<file path="src/rtl/imem_boot_loader.sv">
// Boot loader: takes a byte stream (count header, little-endian payload words, XOR checksum),
// writes each word into instruction memory, then releases the core and hands it the address bus.
module imem_boot_loader #(
   parameter int DEPTH = 256,
   parameter int BASE  = 0
) (
   input  logic        clk,
   input  logic        rst,
   input  logic        byte_valid,
   input  logic [7:0]  byte_data,
   output logic        byte_ready,
   input  logic [31:0] cpu_addr,
   output logic [31:0] imem_addr,
   output logic        mem_we,
   output logic [31:0] mem_wdata,
   output logic        cpu_rst,
   output logic        done,
   output logic        err
);

   typedef enum logic [2:0] {HDR0, HDR1, DATA, WR, CSUM, RUN, ERR} state_t;

   localparam logic [16:0] DEPTH_W = 17'(DEPTH);
   localparam logic [31:0] BASE_W  = 32'(BASE);

   state_t      state_q, state_d;
   logic [15:0] cnt_q, cnt_d;
   logic [15:0] idx_q, idx_d;
   logic [1:0]  lane_q, lane_d;
   logic [7:0]  csum_q, csum_d;
   logic [31:0] word_q, word_d;
   logic        ready_q, we_q, done_q, err_q, cpu_rst_q;
   logic        acc;
   logic [15:0] full_cnt;

   assign acc      = byte_valid & ready_q;
   assign full_cnt = {byte_data, cnt_q[7:0]};

   always_comb begin
      state_d = state_q;
      cnt_d   = cnt_q;
      idx_d   = idx_q;
      lane_d  = lane_q;
      csum_d  = csum_q;
      word_d  = word_q;
      unique case (state_q)
         HDR0: if (acc) begin
            cnt_d[7:0] = byte_data;
            state_d    = HDR1;
         end
         HDR1: if (acc) begin
            cnt_d[15:8] = byte_data;
            if ({1'b0, full_cnt} > DEPTH_W) state_d = ERR;
            else if (full_cnt == 16'd0)     state_d = CSUM;
            else                            state_d = DATA;
         end
         DATA: if (acc) begin
            word_d[{lane_q, 3'b000} +: 8] = byte_data;
            csum_d = csum_q ^ byte_data;
            lane_d = lane_q + 2'd1;
            if (lane_q == 2'd3) state_d = WR;
         end
         WR: begin
            idx_d   = idx_q + 16'd1;
            state_d = (idx_q + 16'd1 == cnt_q) ? CSUM : DATA;
         end
         CSUM: if (acc) state_d = (byte_data == csum_q) ? RUN : ERR;
         RUN:  state_d = RUN;
         ERR:  state_d = ERR;
         default: state_d = ERR;
      endcase
   end

   // Handshake and status outputs are registered from the next state so they
   // line up with the state they describe and are clean straight out of reset.
   always_ff @(posedge clk or negedge rst) begin
      if (!rst) begin
         state_q   <= HDR0;
         cnt_q     <= '0;
         idx_q     <= '0;
         lane_q    <= '0;
         csum_q    <= '0;
         word_q    <= '0;
         ready_q   <= 1'b0;
         we_q      <= 1'b0;
         done_q    <= 1'b0;
         err_q     <= 1'b0;
         cpu_rst_q <= 1'b1;
      end else begin
         state_q   <= state_d;
         cnt_q     <= cnt_d;
         idx_q     <= idx_d;
         lane_q    <= lane_d;
         csum_q    <= csum_d;
         word_q    <= word_d;
         ready_q   <= (state_d == HDR0) || (state_d == HDR1) ||
                      (state_d == DATA) || (state_d == CSUM);
         we_q      <= (state_d == WR);
         done_q    <= (state_d == RUN);
         err_q     <= (state_d == ERR);
         cpu_rst_q <= (state_d != RUN);
      end
   end

   assign byte_ready = ready_q;
   assign mem_we     = we_q;
   assign mem_wdata  = word_q;
   assign done       = done_q;
   assign err        = err_q;
   assign cpu_rst    = cpu_rst_q;
   assign imem_addr  = (state_q == RUN) ? cpu_addr : BASE_W + {16'd0, idx_q};

endmodule

</file>
<file path="config.mk">
export PLATFORM = ihp-sg13g2
export DESIGN_NAME = imem_boot_loader
export DESIGN_NICKNAME = d
export VERILOG_FILES = /design/src/rtl/imem_boot_loader.sv
export SDC_FILE = /design/constraint.sdc
export NUM_CORES = 1
export LEC_CHECK = 0
export ABC_CLOCK_PERIOD_IN_PS = 1800
export BUFFER_PORTS_ARGS = -buffer_cell sg13g2_buf_2
export CORE_AREA = 20 20 141 144
export DETAILED_ROUTE_END_ITERATION = 10
export DIE_AREA = 0 0 161 164
export PLACE_DENSITY_LB_ADDON = 0.08
export SYNTH_ARGS = -nofsm -noshare
export SYNTH_HDL_FRONTEND = slang
export SYNTH_SLANG_ARGS = --single-unit
</file>
<file path="constraint.sdc">
create_clock -name clk -period 1.8 [get_ports clk]
set_input_delay 0.27 -clock clk [delete_from_list [all_inputs] [get_ports clk]]
set_output_delay 0.27 -clock clk [all_outputs]
set_load 0.005 [all_outputs]
</file>
==> results of run 1 <==
-- worst register-to-register path, stage by stage (launching register included) --
cell	delay [ns]
dfrbpq_1	0.25
and3_1	0.22
nand3_1	0.24
nor3_1	0.17
xnor2_1	0.09
nor4_1	0.26
a21o_2	0.20
and2_1	0.09
-- cell type report --
| class | instances | area (µm²) | share of cell area [%] |
|---|---|---|---|
| clock buffer | 17 | 392 | 4.29 |
| clock inverter | 14 | 76.2 | 0.835 |
| inverter | 10 | 54.4 | 0.596 |
| multi-input combinational | 262 | 3270 | 35.9 |
| sequential | 82 | 4020 | 44.0 |
| timing repair buffer | 153 | 1320 | 14.4 |
-- placed cells by master (no fill, tap or decap), drive strengths merged, types with 10 or more instances in the layout --
cell and count:
nor4 10, o21ai 11, buf 170, nand3 14
nand2 27, mux2 60, dfrbpq 82, nor3 10
inv 24, and2 23, xnor2 44
-- through the flow --
stage	hold slack [ns]	setup WS, ns	instance area [µm²]
4_1_cts	0.187	0.0285	9110
5_1_grt	0.186	0.0288	9130
3_3_place_gp	0.279	0.257	8650
2_1_floorplan	0.268	0.356	7700
6_report	0.201	0.135	9130
3_5_place_dp	0.283	0.233	8650
-- worst max path at each step --
stage                         start             to  slack, ns  cells past startpoint
6_report       state_q[2]$_DFF_PN0_  imem_addr[14]       0.13                      7
4_1_cts        state_q[2]$_DFF_PN0_  imem_addr[14]       0.03                      7
2_1_floorplan  idx_q[0]$_DFFE_PN0P_  err$_DFF_PN0_       0.36                     10
5_1_grt        state_q[2]$_DFF_PN0_  imem_addr[14]       0.03                      7
3_3_place_gp   idx_q[1]$_DFFE_PN0P_  err$_DFF_PN0_       0.26                      7
3_5_place_dp   idx_q[1]$_DFFE_PN0P_  err$_DFF_PN0_       0.23                      7
-- report_power, final --
part	total [mW]	internal (mW)	switching (mW)
registers	3.80	3.44	0.361
logic	1.47	0.884	0.588
clock network	1.17	0.693	0.480
-- kinds of logic after synthesis --
logic type / count (synthesis) / synth area share (%)
buf+inv: 44 / 5.44
simple gates: 126 / 15.2
xor+xnor: 52 / 9.80
flops: 82 / 52.1
mux: 60 / 14.1
compound gates: 24 / 3.25
-- cell usage after synthesis (4+ instances only) --
cell / count
nand2b_1: 4
inv_1: 10
and3_1: 7
xor2_1: 8
mux2_1: 60
nand2_1: 26
nand3_1: 14
nor3_1: 9
a21oi_1: 5
nor2b_1: 6
buf_2: 9
nor4_1: 10
o21ai_1: 11
dfrbpq_1: 82
or2_1: 5
and2_1: 22
xnor2_1: 44
buf_1: 19
nor2_1: 9
-- what timing repair did --
| action | in CTS | in global routing |
|---|---|---|
| setup endpoints to repair | 0 | 20 |
| setup buffers | 0 | 1 |
| gates resized for setup | 0 | 3 |
-- flip-flops by register name, indices dropped and copies added, names as in the netlist --
register	cells
mem_wdata	32
cnt_q	16
idx_q	16
csum_q	8
state_q	3
lane_q	2
byte_ready	1
cpu_rst	1
done	1
err	1
mem_we	1
-- layer usage --
metal   GRT usage, %  up-vias  wire length, µm
Metal1             -     1668                -
Metal2          20.6     1489             8210
Metal3          12.5       60             6880
Metal4             0        4              223
Metal5             0        -               26
==> flow_summary.toml, run 1 <==
[global_routing]
grt_max_degree = 17
grt_pass1_vias = 3273
grt_pass1_wl_mm = 23.3
antenna_found_initial = 0
grt_use_total_pct = 8.00
grt_overflow = 0

[worst_setup_path]
critical_path_class = "reg2out"
cp_data_arrival_time_ns = 1.40
crit_buf_inv = 3
crit_required_ns = 1.53
rr_startpoint = "idx_q[1]$_DFFE_PN0P_"
cpMaxStageDelayCell = "dfrbpq_1"
regToRegEndpoint = "err$_DFF_PN0_"
crit_chain = "nor2b_2 -> and2_2 -> buf_2 -> buf_1 -> nand2_1 -> o21ai_1 -> buf_2"
crit_top_cell = "buf_2"
endpoint_kind = "output pin"
worstPathMaxFanout = 8
startpoint_type = "register"
cpPeakStageDelay_ns = 0.26
rrSetupSlack_ns = 0.17
rr_worst_depth = 7
crit_family = "simple AND/OR/NAND/NOR gates"

[cts]
clock_latency_ns = 0.33
ctsRootBufferMaster = "buf_4"
clk_pin_slew_ns = 0.03
ctsHtreeMaxLevel = 4
cts_sinks = 82
cts_buffers = 17
cts_tree = "built"
clk_path_buf_depth = 2
postCtsHoldBufs = 0

[routing]
dr.first_iter.drc_count = 134
vias_per_cell = 5.99
postRouteAntennaNets = 0
wl_per_cell_um = 28.5
vias = 3221
wl_mm = 15.3
firstDrtPassIters = 4
drc = 0

[floorplanning]
coreArea_mm2 = 0.0146
die_w_um = 161
dieArea_mm2 = 0.0264
placementRows = 32
start_util_pct = 52.9
taps = 0
pin_count = 112
die_y_um = 164

[timing]
tightest_slew_ns = 0.310
fmax_ghz = 0.600
finalHoldViolCount = 0
tns_ns = 0
min_period_over_period_pct = 92.5
fanout_violations = 1
slew_violations = 0
setup_violations = 0
fin_skew_ns = 0.00587
slew_headroom_pct = 87.6
rsz0062_at_grt = "no"
period_needed_ns = 1.67

[final_layout]
num-nets-final = 569
final_util_pct = 62.6
antenna_cells = 0
fillers = 732
drive_gt1_share_pct = 25.7
area_delta_synth_final_pct = 18.5
instances_no_fill = 538

[logic_synthesis]
syn_avg_cell_area_um2 = 19.9
synthCells = 388
ys_warn_count = 1
ys_seq_area_share_pct = 52.1
synth_cell_types = 36
synth_ff_type = "dfrbpq_1"
synth-seq-cells = 82
syn_nets = 431
syn_area_mm2 = 0.00770
synth.top_cell.area_share_pct = 52.1
yosys-top-cells-area = "dfrbpq_1 (52%), mux2_1 (14%), xnor2_1 (8.3%)"
yosys.area.top_type = "dfrbpq_1"

[worst_hold_path]
holdPathStages = 3
hp-class = "in2reg"
min_from = "byte_valid"
whs_endpoint = "cnt_q[8]$_DFFE_PN0P_"

[power_and_ir_drop]
ir_drop_v = 0.0193
p_leak_nw = 398
power.density_mw_per_mm2 = 707
power.total_mw = 6.45

[outcome]
violations = "fanout limit"
run_status = "complete, but fails checks"

[placement]
dp_hpwl_mm = 12.1
dpl.cell_count = 506
gp_congestion = 0.591
port_buffers = 111

[flow_run]
cap_violations = 0
Power figures use the tool's default switching activity.
==> run 2, diff against run 1 <==
CORE_AREA = 20 20 135 150   (was 20 20 141 144)
DIE_AREA = 0 0 155 170   (was 0 0 161 164)
PLACE_DENSITY = 0.82   (was not set)
PLACE_DENSITY_LB_ADDON = not set   (was 0.08)
==> run 2 against run 1 <==
Net effect: the run still ends with fanout limit unresolved; non-clock buffer count unchanged; maximum frequency is 1.3% lower; clock power about the same; utilization increased by 1.3 points; critical path depth is 3 higher; routed wire length fell by 1.8%; sequential cell count unchanged; total power shrank 0.22%; via count fell by 2.2%; global-route usage is 0.18 points lower; final cell count did not move; clock skew about the same; critical endpoint is now err$_DFF_PN0_; highest routed layer is now Metal4.
==> flow_summary.toml, run 2 (same netlist as run 1, synthesis figures left out) <==
[outcome]
run_status = "complete, but fails checks"
violations = "fanout limit"

[final_layout]
register_area_mm2 = 0.00402
final_common_cell = "buf_2"
num-nets-final = 569
final_cell_mix = "buf_2 (114), dfrbpq_1 (82), mux2_1 (60)"
antenna_cells = 0
multi_input_area_mm2 = 0.00327
fillers = 700
area_delta_synth_final_pct = 18.7
drive_gt1_share_pct = 25.8
instances_no_fill = 538
largest_reg_flops = 32

[worst_setup_path]
cp_data_arrival_time_ns = 1.91
worstPathMaxFanout = 8
startpoint_type = "register"
cpMaxStageDelayCell = "a221oi_1"
rrSetupSlack_ns = 0.11
crit_required_ns = 2.02
crit_chain = "buf_1 -> nand3_1 -> buf_2 -> buf_1 -> nor3_1 -> o21ai_1 -> a221oi_1 -> and4_1 -> a21o_2 -> and2_1"
endpoint_kind = "register"
crit_top_cell = "buf_1"
critical_path_class = "reg2reg"
cpPeakStageDelay_ns = 0.21

[timing]
rsz0062_at_grt = "no"
slew_headroom_pct = 87.5
tightest_slew_ns = 0.313
period_needed_ns = 1.69
fmax_ghz = 0.593
setup_violations = 0
min_period_over_period_pct = 93.8
fanout_violations = 1
finalHoldViolCount = 0
worst_slack_ns = 0.112
tns_ns = 0
fin_skew_ns = 0.00555
slew_violations = 0

[cts]
cts_tree = "built"
postCtsHoldBufs = 0
clk_pin_slew_ns = 0.03
ctsRootBufferMaster = "buf_4"
ctsHtreeMaxLevel = 4
cts_sinks = 82
clk_path_buf_depth = 2
cts_buffers = 17
clock_latency_ns = 0.34

[power_and_ir_drop]
ir_drop_v = 0.00891
power.density_mw_per_mm2 = 704
p_leak_nw = 384

[placement]
gp_congestion = 0.607
dpl.cell_count = 501
post-place-ws_ns = 0.0858
dp_hpwl_mm = 12.0
port_buffers = 111

[routing]
firstDrtPassIters = 4
wl_per_cell_um = 28.0
drc = 0
vias_per_cell = 5.86
wl_mm = 15.1
postRouteAntennaNets = 0
vias = 3151
dr.first_iter.drc_count = 135

[global_routing]
antenna_found_initial = 0
grt_max_degree = 17
grt_pass1_wl_mm = 22.7
grt_overflow = 0
grt_use_total_pct = 7.82
grt_pass1_vias = 3288

[floorplanning]
taps = 0
coreArea_mm2 = 0.0143
die_w_um = 155
pin_count = 112
placementRows = 33
start_util_pct = 53.8
die_y_um = 170
dieArea_mm2 = 0.0264

[worst_hold_path]
hp-class = "in2reg"

[flow_run]
cap_violations = 0
[run 2: changes by cell type in the layout (fill, tap and decap cells not counted)]
cell	delta
nor2b_2	-1
buf_8	+1
nor2b_1	+1
buf_1	-2
buf_2	+1
[run 2: critical path, delay by kind of cell (launching register included)]
family	cells	cell delay [ns]
AOI/OAI and AO/OA	3	0.45
buffers and inverters	3	0.37
DFF	1	0.20
and+or+nand+nor	4	0.55
[run 2: path summary, 6_finish.rpt]
path / from / to / cells past startpoint
setup / recovery: idx_q[0]$_DFFE_PN0P_ / err$_DFF_PN0_ / 10
hold / removal: byte_data[3] / csum_q[3]$_DFFE_PN0P_ / 3
setup reg to reg: idx_q[0]$_DFFE_PN0P_ / err$_DFF_PN0_ / 10
hold reg to reg: csum_q[0]$_DFFE_PN0P_ / csum_q[0]$_DFFE_PN0P_ / 1
max in group asynchronous: rst / mem_wdata[15]$_DFFE_PN0P_ / 3
min in group asynchronous: rst / cnt_q[4]$_DFFE_PN0P_ / 2
[run 2: what timing repair did]
| item | CTS | global route |
|---|---|---|
| resized for setup | 1 | 1 |
| endpoints found under the setup margin | 7 | 19 |
| setup buffers | 0 | 6 |
| endpoints found under the hold margin | 0 | 0 |
| pin swaps | 0 | 1 |
[run 2: layout make-up]
cell class                 count  area share [%]
multi-input combinational    262            35.8
timing repair buffer         153            14.6
clock inverter                14           0.833
inverter                      10           0.595
clock buffer                  17            4.29
sequential                    82            43.9
[run 2: where the power goes]
part,switching [mW],internal (mW),total (mW)
sequential,0.350,3.44,3.79
combinational,0.587,0.890,1.48
clock,0.472,0.693,1.17
total,1.41,5.03,6.44
[run 2: per-stage QoR]
stage | utilization [%] | hold WS, ns | cell area, µm² | power, mW
2_1_floorplan | - | 0.268 | 7700 | 4.75
4_1_cts | 63.6 | 0.172 | 9100 | 6.47
3_3_place_gp | 60.3 | 0.278 | 8630 | 5.23
5_1_grt | 63.9 | 0.166 | 9140 | 6.74
3_5_place_dp | 60.3 | 0.281 | 8630 | 5.29
6_report | 63.9 | 0.185 | 9140 | 6.44
[run 2: metal layers]
metal   global-route usage [%]  routed length [µm]  up-vias
Metal1                       -                   -     1665
Metal2                    19.2                7690     1433
Metal3                    12.8                6990       53
Metal4                       0                 382        0
Metal5                       0                   0        -
==> run 3, diff against run 2 <==
--- a/constraint.sdc
+++ b/constraint.sdc
@@ -3,2 +3,2 @@
 set_output_delay 0.27 -clock clk [all_outputs]
-set_load 0.005 [all_outputs]
+set_load 0.02 [all_outputs]
==> run 3 against run 2 <==
Net effect: the flow still finishes with violations (fanout limit); clock-buffer cell count is the same; routed wire length rose by 1.9%; die area unchanged; clock skew increased by 0.0012 ns; final cell count shrank 0.19%; register-to-register slack worse by 0.03 ns; first-iteration DRC count increased by 56%; clock power about the same; critical path depth shrank 3; maximum frequency shrank 1.6%; sequential cell count is the same.
==> flow_summary.toml, run 3 (same netlist as run 1, synthesis figures left out) <==
[outcome]
run_status = "complete, but fails checks"
violations = "fanout limit"

[worst_setup_path]
endpoint_kind = "register"
cp_data_arrival_time_ns = 1.94
crit_required_ns = 2.02
rr_worst_depth = 7
critical_path_class = "reg2reg"
worstPathMaxFanout = 7
startpoint_type = "register"

[floorplanning]
pin_count = 112
start_util_pct = 53.8
coreArea_mm2 = 0.0143
dieArea_mm2 = 0.0264
die_w_um = 155
die_y_um = 170
placementRows = 33
taps = 0

[routing]
wl_per_cell_um = 28.6
firstDrtPassIters = 4
vias = 3210
wl_mm = 15.3
postRouteAntennaNets = 0
dr.first_iter.drc_count = 211
drc = 0
vias_per_cell = 5.98

[power_and_ir_drop]
ir_drop_v = 0.00973
p_leak_nw = 383
power.density_mw_per_mm2 = 735

[final_layout]
final_cell_mix = "buf_2 (113), dfrbpq_1 (81), mux2_1 (60)"
largest_reg_flops = 32
area_delta_synth_final_pct = 18.7
finalInstanceArea_mm2 = 0.00914
final_common_cell = "buf_2"
antenna_cells = 0
drive_gt1_share_pct = 26.1
num-nets-final = 568

[global_routing]
antenna_found_initial = 0
grt_pass1_vias = 3337
grt_max_degree = 17
grt_overflow = 0
grt_pass1_wl_mm = 23.4
grt_use_total_pct = 7.98

[timing]
slew_violations = 0
tns_ns = 0
period_needed_ns = 1.72
min_period_over_period_pct = 95.3
setup_violations = 0
rsz0062_at_grt = "no"
fanout_violations = 1
slew_headroom_pct = 85.9
fmax_ghz = 0.583
finalHoldViolCount = 0
fin_skew_ns = 0.00676
tightest_slew_ns = 0.353

[placement]
dp_hpwl_mm = 12.2
postPlaceCellArea_mm2 = 0.00862
gp_congestion = 0.607
port_buffers = 111

[cts]
cts_sinks = 82
postCtsHoldBufs = 0
clk_path_buf_depth = 2
clk_pin_slew_ns = 0.03
ctsHtreeMaxLevel = 4
clock_latency_ns = 0.34
cts_tree = "built"
cts_buffers = 17
ctsRootBufferMaster = "buf_4"

[worst_hold_path]
hp-class = "in2reg"
holdPathStages = 3

[flow_run]
cap_violations = 0
run 3: cell count changes in the layout (fill, tap and decap cells not counted):
cell / before / now
buf_4: 1 / 2
buf_1: 38 / 37
dfrbpq_2: 0 / 1
dfrbpq_1: 82 / 81
buf_2: 114 / 113
run 3: routing by layer:
metal	up-vias	routed length [µm]	track usage, %
Metal2	1488	7830	20.2
Metal5	-	0	0
Metal1	1656	-	-
Metal3	66	7090	12.6
Metal4	0	432	0
run 3: repair_timing:
item / 4_1_cts / 5_1_grt
resized for setup: 1 / 1
pin swaps: 0 / 1
endpoints found under the setup margin: 6 / 13
setup buffers: 0 / 6
run 3: final timing paths:
path	from	endpoint	slack, ns
worst max register to register	idx_q[1]$_DFFE_PN0P_	err$_DFF_PN0_	0.08
worst min register to register	csum_q[0]$_DFFE_PN0P_	csum_q[0]$_DFFE_PN0P_	0.29
worst min-delay path	byte_data[3]	csum_q[3]$_DFFE_PN0P_	0.19
worst max-delay path	idx_q[1]$_DFFE_PN0P_	err$_DFF_PN0_	0.08
min in group asynchronous	rst	cpu_rst$_DFF_PN1_	0.34
max in group asynchronous	rst	mem_wdata[6]$_DFFE_PN0P_	1.12
run 3: worst max-delay path, stage by stage (launching register included):
cell	delay (ns)
dfrbpq_1	0.26
and3_1	0.21
nand3_1	0.24
nor4_1	0.17
nor4_1	0.09
nor4_1	0.32
a21o_2	0.22
and2_1	0.09
run 3: final cells by class:
cell class | instances | area, µm²
multi-input combinational | 262 | 3270
sequential | 82 | 4020
inverter | 10 | 54.4
timing repair buffer | 152 | 1330
clock buffer | 17 | 392
clock inverter | 14 | 76.2
fill | 705 | 5170
run 3: power by group:
part	internal (mW)	switching [mW]	total (mW)
Combinational	0.899	0.828	1.73
Sequential	3.44	0.358	3.80
Clock	0.694	0.493	1.19
Total	5.04	1.68	6.72
run 3: through the flow:
stage	setup WS (ns)	instances	total power [mW]	utilization (%)	hold WS, ns
floorplan	0.356	388	4.99	-	0.268
global placement	0.118	500	5.47	60.2	0.278
detailed placement	0.0565	500	5.54	60.2	0.281
CTS	0.0317	531	6.74	63.5	0.178
global route	0.00313	537	7.00	63.9	0.168
finish	0.0844	537	6.72	63.9	0.187
